File: src/rtl/stream_sync_pkg.sv
// Shared types and default constants for the stream_drive_sync block.
package stream_sync_pkg;

  typedef enum logic [1:0] {
    ST_IDLE     = 2'd0,
    ST_BUSY     = 2'd1,
    ST_FREE     = 2'd2,
    ST_WAIT_LOW = 2'd3
  } state_e;

  localparam int unsigned DEF_SYNC_STAGES    = 2;
  localparam int unsigned DEF_SERVICE_CYCLES = 4;
  localparam int unsigned DEF_FREE_WIDTH     = 3;
  localparam int unsigned DEF_CNT_W          = 16;

  // Width of the shared BUSY/FREE down-counter (service time up to 255).
  localparam int unsigned TMR_W = 8;

endpackage

File: src/rtl/sync_ff.sv
// Multi-flop synchronizer for a single asynchronous bit.
module sync_ff #(
  parameter int STAGES = 2
) (
  input  logic clk,
  input  logic rst_n,
  input  logic d,
  output logic q
);

  logic [STAGES-1:0] sync_q;
  logic [STAGES-1:0] sync_d;

  // Shift the raw input one stage deeper each clock.
  always_comb begin
    sync_d = {sync_q[STAGES-2:0], d};
  end

  // Synchronizer chain register, cleared asynchronously.
  always_ff @(posedge clk or negedge rst_n) begin
    if (!rst_n) sync_q <= '0;
    else        sync_q <= sync_d;
  end

  assign q = sync_q[STAGES-1];

endmodule

File: src/rtl/stream_drive_sync.sv
// Request sink for a 2-way mutex merge: synchronizes i_drive, accepts one
// request per rising edge, holds BUSY for SERVICE_CYCLES, then pulses o_free
// for FREE_WIDTH cycles and waits for the request to drop.
// Optional overrun detection is compiled in with STREAM_DRIVE_SYNC_OVF_EN.
module stream_drive_sync
  import stream_sync_pkg::*;
#(
  parameter int unsigned SYNC_STAGES    = DEF_SYNC_STAGES,
  parameter int unsigned SERVICE_CYCLES = DEF_SERVICE_CYCLES,
  parameter int unsigned FREE_WIDTH     = DEF_FREE_WIDTH,
  parameter int unsigned CNT_W          = DEF_CNT_W
) (
  input  logic             clk,
  input  logic             rst,
  input  logic             i_drive,
  output logic             o_free,
  output logic             o_start,
  output logic             o_busy,
  output logic [CNT_W-1:0] o_evt_cnt,
  input  logic             i_clr_ovf,
  output logic             o_overrun
);

  logic             drive_sync;
  logic             prev_q, prev_d;
  logic             rise;
  state_e           state_q, state_d;
  logic [TMR_W-1:0] tmr_q, tmr_d;
  logic             start_q, start_d;
  logic             busy_q, busy_d;
  logic             free_q, free_d;
  logic [CNT_W-1:0] evt_cnt_q, evt_cnt_d;

  sync_ff #(
    .STAGES(SYNC_STAGES)
  ) u_sync (
    .clk  (clk),
    .rst_n(rst),
    .d    (i_drive),
    .q    (drive_sync)
  );

  // Edge detection, next-state logic and registered output decode.
  always_comb begin
    prev_d    = drive_sync;
    rise      = drive_sync & ~prev_q;
    state_d   = state_q;
    tmr_d     = tmr_q;
    start_d   = 1'b0;
    evt_cnt_d = evt_cnt_q;
    case (state_q)
      ST_IDLE: begin
        if (rise) begin
          state_d   = ST_BUSY;
          tmr_d     = TMR_W'(SERVICE_CYCLES - 1);
          start_d   = 1'b1;
          evt_cnt_d = evt_cnt_q + CNT_W'(1);
        end
      end
      ST_BUSY: begin
        if (tmr_q == '0) begin
          state_d = ST_FREE;
          tmr_d   = TMR_W'(FREE_WIDTH - 1);
        end else begin
          tmr_d = tmr_q - TMR_W'(1);
        end
      end
      ST_FREE: begin
        if (tmr_q == '0) begin
          // If the request already dropped during FREE, the low phase has
          // been seen and WAIT_LOW would only cost a cycle; skipping it keeps
          // minimum-spaced requests from landing on a non-IDLE state.
          state_d = drive_sync ? ST_WAIT_LOW : ST_IDLE;
        end else begin
          tmr_d = tmr_q - TMR_W'(1);
        end
      end
      ST_WAIT_LOW: begin
        if (!drive_sync) state_d = ST_IDLE;
      end
      default: state_d = ST_IDLE;
    endcase
    busy_d = (state_d == ST_BUSY);
    free_d = (state_d == ST_FREE);
  end

  // Control and output registers, all cleared asynchronously.
  always_ff @(posedge clk or negedge rst) begin
    if (!rst) begin
      prev_q    <= 1'b0;
      state_q   <= ST_IDLE;
      tmr_q     <= '0;
      start_q   <= 1'b0;
      busy_q    <= 1'b0;
      free_q    <= 1'b0;
      evt_cnt_q <= '0;
    end else begin
      prev_q    <= prev_d;
      state_q   <= state_d;
      tmr_q     <= tmr_d;
      start_q   <= start_d;
      busy_q    <= busy_d;
      free_q    <= free_d;
      evt_cnt_q <= evt_cnt_d;
    end
  end

  assign o_start   = start_q;
  assign o_busy    = busy_q;
  assign o_free    = free_q;
  assign o_evt_cnt = evt_cnt_q;

`ifdef STREAM_DRIVE_SYNC_OVF_EN
  logic overrun_q, overrun_d;

  // Sticky overrun: an edge outside IDLE sets it; set beats clear.
  always_comb begin
    overrun_d = overrun_q;
    if (i_clr_ovf) overrun_d = 1'b0;
    if (rise && (state_q != ST_IDLE)) overrun_d = 1'b1;
  end

  // Overrun flag register.
  always_ff @(posedge clk or negedge rst) begin
    if (!rst) overrun_q <= 1'b0;
    else      overrun_q <= overrun_d;
  end

  assign o_overrun = overrun_q;
`else
  logic unused_clr_ovf;
  assign unused_clr_ovf = i_clr_ovf;
  assign o_overrun      = 1'b0;
`endif

endmodule

File: config.mk
export PLATFORM = asap7
export DESIGN_NAME = stream_drive_sync
export DESIGN_NICKNAME = d
export VERILOG_FILES = /design/src/rtl/stream_sync_pkg.sv /design/src/rtl/sync_ff.sv /design/src/rtl/stream_drive_sync.sv
export SDC_FILE = /design/constraint.sdc
export NUM_CORES = 1
export LEC_CHECK = 0
export BUFFER_PORTS_ARGS = -buffer_cell BUFx3_ASAP7_75t_R
export CAP_MARGIN = 20
export CORE_UTILIZATION = 54
export CORNER = BC
export CTS_CLUSTER_DIAMETER = 50
export CTS_CLUSTER_SIZE = 25
export DETAILED_ROUTE_END_ITERATION = 6
export PLACE_DENSITY = 0.83
export SYNTH_ARGS = -nofsm -noshare
export SYNTH_HDL_FRONTEND = slang
export SYNTH_SLANG_ARGS = --single-unit
export TNS_END_PERCENT = 100
File: constraint.sdc
# times in ps, capacitances in fF
create_clock -name clk -period 560 [get_ports clk]
set_input_delay 112 -clock clk [delete_from_list [all_inputs] [get_ports clk]]
set_output_delay 112 -clock clk [all_outputs]
set_load 1 [all_outputs]
Word level (Yosys, flattened, before mapping)
Cells that the tools add are included.
- register bits after elaboration: 32
- input port bits: 4
- logic and storage cells: 36
- $add $sub $neg: 2
- eq/ne operators: 7
- multiplexer cells: 12
- bitwise logic cells: 2
- reductions and logical operators: 5
- operators by type and width (kind ; number):
    8-bit two-way mux ; 3
    8-bit one-hot mux with 3 select lines ; 1
    16-bit by 1-bit adder with 16-bit output (second input constant) ; 1
    2-bit two-way mux ; 5
    8-bit logical NOT ; 1
    2-bit one-hot mux with 4 select lines ; 1
    8-bit by 1-bit subtractor with 8-bit output (second input constant) ; 1
    2-bit equality test (second input constant) ; 3
    2-bit by 1-bit equality test with 1-bit output (second input constant) ; 2
    2-bit inequality test (second input constant) ; 2
    3-bit AND reduction ; 1
    3-bit nonzero test ; 1
    2-bit logical NOT ; 1
    1-bit two-way mux ; 2
    2-bit AND reduction ; 1
    1-bit AND ; 1
    1-bit inverter ; 1

Depth between registers and ports, before layout
Gate-level depths: netlist of run 1.
- word-level depth: 5
- mapped depth: 6

Hierarchy
A second synthesis of run 1 with hierarchy kept.
- cell total of the unflattened synthesis: 160
- area total of the unflattened synthesis: 24.378 µm²
- by module, submodules not included (module ; times used ; cells an instance ; area an instance (µm²)):
    stream_drive_sync ; 1 ; 155 ; 23.430
    sync_ff ; 1 ; 5 ; 0.948

Least setup slack after synthesis of run 1
OpenSTA, ideal clock, no wires.
- path type: reg-to-reg
- start: register evt_cnt_q[2] (netlist: o_evt_cnt[2])
- end: register evt_cnt_q[15] (netlist: o_evt_cnt[15])
- data arrival time: 169.6 ps
- path slack: 375.2 ps
- stages on the path, launching flop included: 6
- clock period less this slack: 184.8 ps
- cells stage by stage: DFFASRHQNx1 OR4x1 OR4x1 BUFx6f OR5x1 XNOR2x1
- word-level cells in the longest chain between the ends: 1
- ends and longest elaborated chain (what ; RTL line ; source):
    start, declared ; stream_drive_sync.sv:32 ; logic [CNT_W-1:0] evt_cnt_q, evt_cnt_d;
    start signal, assigned ; stream_drive_sync.sv:104 ; evt_cnt_q <= evt_cnt_d;
    16-bit by 1-bit adder with 16-bit output ; stream_drive_sync.sv:57 ; evt_cnt_d = evt_cnt_q + CNT_W'(1);
Every way passes these cells.
A chain may end at the register's enable or synchronous reset.

Worst setup path in the final report of run 1
- start: register evt_cnt_q[4] (netlist: o_evt_cnt[4])
- end: output o_evt_cnt[4]
- RTL lines (what ; RTL line ; source):
    end, declared ; stream_drive_sync.sv:19 ; output logic [CNT_W-1:0] o_evt_cnt,
No word-level cell between the ends.

==> flow_summary.toml, run 1 <==
[clock_tree]
cts_max_level = 2
cts_buffers = 5
cts_setup_buffers = 0
holdBufCountCts = 0
cts.path.max_buffers = 2
cts_resized = 0
root_buffer = "BUFx2"
cts_tree = "built"
cts.clk_slew.worst_paths_ps = 19
clkSinkCount = 32
clock_latency_ps = 36

[worst_setup_path]
slowest_delay_ps = 57
reg2reg_to = "tmr_q[0]$_DFFE_PN0P_"
crit_path_end = "o_evt_cnt[4]"
crit_cells = 2
cp_max_fo = 5
crit_path_start = "o_evt_cnt[4]$_DFFE_PN0P_"
cp_cell_sequence = "INVx1 -> BUFx3"
cp-start-kind = "register"
critPathSlowestCell = "DFFASRHQNx1"
crit_buf_inv = 2
regToRegStartpoint = "tmr_q[1]$_DFFE_PN0P_"
crit_required_ps = 448
cp-end-kind = "primary output"
r2r_cells = 4
reg2reg_slack_ps = 352
critical_path.top_delay_family = "flip-flops"
critical_path_class = "register to primary output"
cp_data_arrival_time_ps = 125

[logic_synthesis]
post-synth-top-count-cell = "DFFASRHQNx1"
synthTopCellsByArea = "DFFASRHQNx1 (51%), XNOR2x2 (6.1%), INVx1 (5.1%)"
yosys.cell_types.count = 28
ys.flop_type = "DFFASRHQNx1"
synth_top_cell_by_area = "DFFASRHQNx1"
netlist.area_leader.share_pct = 50.9
synthArstFlopShare_pct = 100
syn_avg_cell_area_um2 = 0.152
syn_area_um2 = 23.9
synth_commonest_cells = "DFFASRHQNx1 (32), INVx1 (28), AO21x1 (13), OAI21x1 (10), OR3x1 (10)"
ys_warn_count = 1
syn_inst = 157
synth_seq_cells = 32
yosysSeqAreaShare_pct = 50.9

[detailed_routing]
first_iter_violations = 8
drc = 0
drt-vias-per-instance = 5.80
drt_pass1_iterations = 3
wl_um = 335
routedWlPerCell_um = 1.31
m4_length_um = 25
wl_m2_um = 123
m3WireLength_um = 171
topRoutingLayerUsed = "M5"
antenna_left = 0
vias = 1479

[pwr]
p_sw_w = 0.000118
peakVddDrop_v = 0.00203
p_leak_nw = 12.9
switching_share_pct = 39.4
pwr-share-comb_pct = 46.5
p_seq_share_pct = 41.2
internal_power_w = 0.000181
clockPowerShare_pct = 12.3
cellPowerDensity_nw_per_um2 = 10600

[hold_path]
hold_class = "register to register"

[job]
cap_violations = 0

[placed_design]
gp_congestion = 0.493
postPlaceCellArea_um2 = 27.7
io_buffers = 21
place_hpwl_um = 250
place_inst = 250

[die]
die_h_um = 8.65
start_util_pct = 55.9
pin_count = 24
dieArea_um2 = 74.8
core_area_um2 = 42.7
rows = 24
die_w_um = 8.65

[cells_and_area]
design_area_um2 = 28.1
layout-drive-gt1-share_pct = 25.1
area_growth_pct = 17.6
antenna_cells = 0
final_cells = 255
final_nets = 213

[global_route]
grt_pass1_wl_um = 595
grt_max_degree = 33
grtUsageTotal_pct = 6.17
grt-ovfl-total = 0
grt_pass1_vias = 1407

[timing]
finalSetupViolCount = 0
skew_ps = 2.66
min_period_over_period_pct = 42.4
worst-slew-pin-transition_ps = 76.7
fin_crit_ps = 237
hold_violations = 0
timing.setup.tns_ps = 0
rsz0062_at_grt = "false"
relSlewSlack_pct = 76.0
max_freq_mhz = 4220
finalMaxSlewViolations = 0

[status]
status = "finished clean"
==> logic make-up after synthesis <==
family,synth area share [%]
compound gates,14.1
simple gates,17.4
xor+xnor,8.99
other cells,0.367
buf+inv,8.31
flops,50.9
==> per-stage QoR <==
stage / worst slack (ps) / total power [W] / hold WS (ps) / utilization (%)
4_1_cts: 323 / 0.000300 / 32.1 / 65.7
2_1_floorplan: 375 / 0.000250 / 30.8 / -
6_report: 323 / 0.000298 / 32.1 / 65.7
3_3_place_gp: 354 / 0.000263 / 31.8 / 64.9
3_5_place_dp: 353 / 0.000264 / 32.1 / 64.9
5_1_grt: 317 / 0.000312 / 34.2 / 65.7
==> metal layers <==
layer	track usage [%]	vias to the layer above
M2	13.2	811
M7	0	-
M4	2.67	20
M3	11.6	75
M1	-	573
M6	0	0
M5	2.96	0
==> registers in the layout, indices dropped and copies added, names as in the netlist <==
signal,flops
o_evt_cnt,16
tmr_q,8
state_q,2
u_sync.sync_q,2
o_busy,1
o_free,1
o_start,1
prev_q,1
==> worst min-delay path by stage <==
stage                               start                          to  slack, ps  cells past startpoint
6_report       u_sync.sync_q[0]$_DFF_PN0_  u_sync.sync_q[1]$_DFF_PN0_         32                      1
5_1_grt        u_sync.sync_q[0]$_DFF_PN0_  u_sync.sync_q[1]$_DFF_PN0_         34                      1
4_1_cts        u_sync.sync_q[0]$_DFF_PN0_  u_sync.sync_q[1]$_DFF_PN0_         32                      1
3_5_place_dp   u_sync.sync_q[0]$_DFF_PN0_  u_sync.sync_q[1]$_DFF_PN0_         32                      1
3_3_place_gp   u_sync.sync_q[0]$_DFF_PN0_  u_sync.sync_q[1]$_DFF_PN0_         32                      1
2_1_floorplan  u_sync.sync_q[0]$_DFF_PN0_  u_sync.sync_q[1]$_DFF_PN0_         31                      1
==> final cells by class <==
| class | instances | area [um2] |
|---|---|---|
| clock buffers | 5 | 0.365 |
| well taps | 48 | 1.40 |
| fillers | 240 | 14.6 |
| multi-input cells | 88 | 9.65 |
| inverters | 28 | 1.22 |
| flip-flops and latches | 32 | 12.1 |
| tie cells | 33 | 1.44 |
| repair buffers | 21 | 1.84 |
==> cells in the final DEF, fill, tap and decap left out <==
cell type / count
TIELOx1: 1
INVx1: 28
OA21x2: 2
OR4x1: 6
AND3x1: 3
BUFx3: 21
XNOR2x1: 4
AND4x1: 2
XNOR2x2: 9
AO21x1: 13
BUFx2: 5
TIEHIx1: 32
AND5x1: 1
AND4x2: 1
AOI21x1: 1
OR5x1: 2
NAND3x1: 1
NOR2x1: 1
AND2x2: 7
OR3x1: 10
NAND2x1: 5
OAI21x1: 10
OA211x2: 2
AO221x1: 1
DFFASRHQNx1: 32
OR2x2: 5
AOI211x1: 2
==> worst register-to-register path, delay by kind of cell (launching register included) <==
| kind | cells | stage delay (ps) |
|---|---|---|
| AND/OR/NAND/NOR | 1 | 46 |
| flip-flops | 1 | 58 |
| AO/OA/AOI/OAI | 3 | 102 |
==> power by group through the flow <==
stage / clock network (W) / logic [W] / registers (W)
after detailed placement: 0 / 0.000139 / 0.000125
after CTS: 0.0000376 / 0.000139 / 0.000123
after floorplan: 0 / 0.000133 / 0.000117
after global placement: 0 / 0.000138 / 0.000125
after global routing: 0.0000398 / 0.000147 / 0.000125
final: 0.0000367 / 0.000139 / 0.000123
(Power assumes the default switching activity.)
==> inputs of run 2 (changes only) <==
==> constraint.sdc (replaced) <==
# times in ps, capacitances in fF
create_clock -name clk -period 230 [get_ports clk]
set_input_delay 46 -clock clk [delete_from_list [all_inputs] [get_ports clk]]
set_output_delay 46 -clock clk [all_outputs]
set_load 1 [all_outputs]
==> flow_summary.toml, run 2 (same netlist as run 1, synthesis figures left out) <==
[status]
status = "finished clean"

[worst_setup_path]
r2r_cells = 4
cp_max_fo = 12
cp_data_arrival_time_ps = 231
reg2reg_to = "o_evt_cnt[15]$_DFFE_PN0P_"
crit_required_ps = 253
critical_path_class = "register to register"
reg2reg_slack_ps = 22
crit_path_start = "o_evt_cnt[0]$_DFFE_PN0P_"
cp-end-kind = "register"
cp-start-kind = "register"
crit_path_end = "o_evt_cnt[15]$_DFFE_PN0P_"
regToRegStartpoint = "o_evt_cnt[0]$_DFFE_PN0P_"

[pwr]
cellPowerDensity_nw_per_um2 = 27400
peakVddDrop_v = 0.00612
p_seq_share_pct = 36.8
switching_share_pct = 37.8
p_leak_nw = 13.5
p_sw_w = 0.000297
clockPowerShare_pct = 17.2
pwr-share-comb_pct = 46.1
internal_power_w = 0.000488

[clock_tree]
clock_latency_ps = 37
holdBufCountCts = 0
cts_max_level = 2
cts_resized = 0
root_buffer = "BUFx2"
cts_setup_buffers = 0
clkSinkCount = 32
cts.path.max_buffers = 2
cts_tree = "built"
cts_buffers = 5
cts.clk_slew.worst_paths_ps = 21

[cells_and_area]
area_growth_pct = 20.2
antenna_cells = 0
layout-drive-gt1-share_pct = 26.9
mostFrequentLayoutCells = "DFFASRHQNx1 (32), TIEHIx1 (32), INVx1 (28)"
fill_cells = 234
largest_reg_flops = 16
fin_util_pct = 67.1
final_nets = 216

[die]
start_util_pct = 55.9
die_h_um = 8.65
dieArea_um2 = 74.8
rows = 24
pin_count = 24
core_area_um2 = 42.7
die_w_um = 8.65

[timing]
fin_crit_ps = 208
hold_violations = 0
min_period_over_period_pct = 90.5
finalSetupViolCount = 0
skew_ps = 3.02
worst-slew-pin-transition_ps = 75.2
rsz0062_at_grt = "false"
finalMaxSlewViolations = 0
relSlewSlack_pct = 76.5
max_freq_mhz = 4810
timing.setup.tns_ps = 0

[placed_design]
place_hpwl_um = 263
gp_congestion = 0.490
io_buffers = 21

[hold_path]
hold_class = "input pin to register"
hold_path_startpoint = "i_drive"

[detailed_routing]
routedWlPerCell_um = 1.35
m3WireLength_um = 172
topRoutingLayerUsed = "M5"
drt_pass1_iterations = 3
drc = 0
wl_um = 350
vias = 1497
first_iter_violations = 35
antenna_left = 0
wl_m2_um = 133
m4_length_um = 25
drt-vias-per-instance = 5.76

[global_route]
grt-ovfl-total = 0
grtUsageTotal_pct = 6.12
grt_max_degree = 33
grt_pass1_vias = 1366
grt_pass1_wl_um = 592

[job]
cap_violations = 0
## run 2: cell types whose count changed in the layout (fill, tap and decap cells not counted)
cell / change
BUFx3: +3
BUFx8: +2
## run 2: how the worst min path moves through the flow
stage	cells past startpoint	end	slack, ps
4_1_cts	1	u_sync.sync_q[0]$_DFF_PN0_	5
3_3_place_gp	1	u_sync.sync_q[1]$_DFF_PN0_	32
5_1_grt	1	u_sync.sync_q[0]$_DFF_PN0_	4
6_report	1	u_sync.sync_q[0]$_DFF_PN0_	6
3_5_place_dp	1	u_sync.sync_q[1]$_DFF_PN0_	32
2_1_floorplan	0	o_busy$_DFF_PN0_	29
## run 2: final cells by class
class / count / area, um2 / area share (%)
Tie cell: 33 / 1.44 / 5.04
Multi-Input combinational cell: 88 / 9.65 / 33.7
Inverter: 28 / 1.22 / 4.27
Sequential cell: 32 / 12.1 / 42.3
Tap cell: 48 / 1.40 / 4.88
Clock buffer: 7 / 0.714 / 2.49
Timing Repair Buffer: 24 / 2.10 / 7.32
## run 2: critical path, cell delays in order, from the launching register on
cell and delay [ps]:
DFFASRHQNx1 54, OR4x1 28, OR4x1 54, OR5x1 44, XNOR2x1 10
## run 2: metal layers
layer  vias to the layer above  track usage, %
M7                           -               0
M6                           0               0
M5                           0            3.36
M4                          22            2.07
M3                          66            11.9
M2                         828            12.8
M1                         581               -
## run 2: power groups by stage
stage / clock (W) / sequential [W] / combinational, W
final: 0.000135 / 0.000289 / 0.000361
after global routing: 0.000140 / 0.000292 / 0.000377
after CTS: 0.000136 / 0.000288 / 0.000364
after floorplan: 0 / 0.000284 / 0.000325
after detailed placement: 0 / 0.000294 / 0.000362
after global placement: 0 / 0.000293 / 0.000359
## run 2: per-stage QoR
stage	hold WS [ps]	area [um2]	setup slack [ps]	total power (W)	std cells
floorplan	29.1	25.2	45.2	0.000609	188
global placement	31.8	27.9	30.1	0.000652	253
detailed placement	32.0	27.9	29.0	0.000655	253
CTS	4.99	28.7	24.3	0.000788	260
global route	3.83	28.7	19.3	0.000810	260
finish	5.81	28.7	22.0	0.000785	260
==> inputs of run 3 (changes only) <==
--- a/config.mk
+++ b/config.mk
@@ -7,12 +7,12 @@
 export LEC_CHECK = 0
 export BUFFER_PORTS_ARGS = -buffer_cell BUFx3_ASAP7_75t_R
 export CAP_MARGIN = 20
-export CORE_UTILIZATION = 54
+export CORE_UTILIZATION = 25
 export CORNER = BC
 export CTS_CLUSTER_DIAMETER = 50
 export CTS_CLUSTER_SIZE = 25
 export DETAILED_ROUTE_END_ITERATION = 6
-export PLACE_DENSITY = 0.83
+export PLACE_DENSITY = 0.49
 export SYNTH_ARGS = -nofsm -noshare
 export SYNTH_HDL_FRONTEND = slang
 export SYNTH_SLANG_ARGS = --single-unit
==> flow_summary.toml, run 3 (same netlist as run 1, synthesis figures left out) <==
[status]
status = "finished clean"

[timing]
whs_ps = 4.82
finalSetupViolCount = 0
worst-slew-pin-transition_ps = 76.2
relSlewSlack_pct = 76.2
max_freq_mhz = 4860
skew_ps = 3.27
min_period_over_period_pct = 89.5
timing.setup.tns_ps = 0
hold_violations = 0
fin_crit_ps = 206
finalMaxSlewViolations = 0
rsz0062_at_grt = "false"

[die]
core_area_um2 = 91.9
die_h_um = 11.8
die_w_um = 11.8
dieArea_um2 = 138
pin_count = 24
rows = 35
start_util_pct = 26.0

[clock_tree]
cts_resized = 0
cts_buffers = 5
cts.clk_slew.worst_paths_ps = 21
holdBufCountCts = 0
cts_tree = "built"
root_buffer = "BUFx2"
clock_latency_ps = 37
clkSinkCount = 32
cts_max_level = 2
cts.path.max_buffers = 2
cts_setup_buffers = 0

[detailed_routing]
wl_m2_um = 171
m4_length_um = 23
drt-vias-per-instance = 5.20
wl_um = 388
antenna_left = 0
m3WireLength_um = 176
vias = 1483
drc = 0
first_iter_violations = 29
drt_pass1_iterations = 2
routedWlPerCell_um = 1.36

[cells_and_area]
final_nets = 219
antenna_cells = 0
fill_cells = 436
layout-drive-gt1-share_pct = 27.9
area_growth_pct = 23.8
largest_reg_flops = 16
mostFrequentLayoutCells = "DFFASRHQNx1 (32), TIEHIx1 (32), INVx1 (28)"
final_cells = 285
fin_util_pct = 32.1

[worst_setup_path]
cp-end-kind = "register"
crit_required_ps = 254
reg2reg_slack_ps = 24
cp-start-kind = "register"
cp_max_fo = 12
cp_data_arrival_time_ps = 229
critical_path_class = "register to register"

[placed_design]
io_buffers = 21
place_hpwl_um = 289
gp_congestion = 0.538
place_inst = 278

[hold_path]
hold_class = "input pin to register"

[pwr]
p_leak_nw = 13.8
peakVddDrop_v = 0.00518
cellPowerDensity_nw_per_um2 = 27000

[global_route]
grt-ovfl-total = 0
grt_max_degree = 33
grt_pass1_wl_um = 656
grtUsageTotal_pct = 3.71
grt_pass1_vias = 1477

[job]
cap_violations = 0
[run 3: cell types whose count changed in the layout (fill, tap and decap cells not counted)]
cell    change
BUFx2       +1
BUFx3       +3
BUFx12      +1
BUFx8       -2
[run 3: routing by layer]
layer	up-vias	share of wire, %	track usage (%)
M1	588	-	-
M3	53	45	6.72
M7	-	0	0
M2	824	44	8.35
M5	0	4.4	1.85
M4	18	5.9	1.43
M6	0	0	0
[run 3: cell type report]
class / count / area (um2) / area share (%)
Clock buffer: 7 / 0.671 / 2.27
Tap cell: 70 / 2.04 / 6.91
Sequential cell: 32 / 12.1 / 41.1
Inverter: 28 / 1.22 / 4.15
Tie cell: 33 / 1.44 / 4.89
Timing Repair Buffer: 27 / 2.36 / 8.00
Multi-Input combinational cell: 88 / 9.65 / 32.7
[run 3: final timing paths]
path                                              end  depth (start not counted)                       start
setup / recovery            o_evt_cnt[15]$_DFFE_PN0P_                          4    o_evt_cnt[2]$_DFFE_PN0P_
hold / removal             u_sync.sync_q[0]$_DFF_PN0_                          1                     i_drive
setup reg to reg            o_evt_cnt[15]$_DFFE_PN0P_                          4    o_evt_cnt[2]$_DFFE_PN0P_
hold reg to reg            u_sync.sync_q[1]$_DFF_PN0_                          1  u_sync.sync_q[0]$_DFF_PN0_
max in group asynchronous    o_evt_cnt[8]$_DFFE_PN0P_                          1                         rst
min in group asynchronous    o_evt_cnt[4]$_DFFE_PN0P_                          1                         rst
[run 3: worst max-delay path, stage by stage, from the launching register on]
cell,delay [ps]
DFFASRHQNx1,54
OR4x1,29
OR4x1,54
OR5x1,43
XNOR2x1,10
[run 3: where the power goes]
part	leakage, nW	switching [W]	total, W	internal, W
logic	9.85	0.000186	0.000384	0.000198
registers	3.45	0.0000491	0.000280	0.000231
clock network	0.489	0.0000685	0.000133	0.0000640
[run 3: metrics by stage]
stage	power, W	worst slack (ps)	instance area [um2]
after CTS	0.000805	23.0	29.5
after global routing	0.000830	16.6	29.5
after global placement	0.000672	28.1	28.9
final	0.000797	24.2	29.5
after floorplan	0.000609	45.2	25.2
after detailed placement	0.000673	26.6	28.9
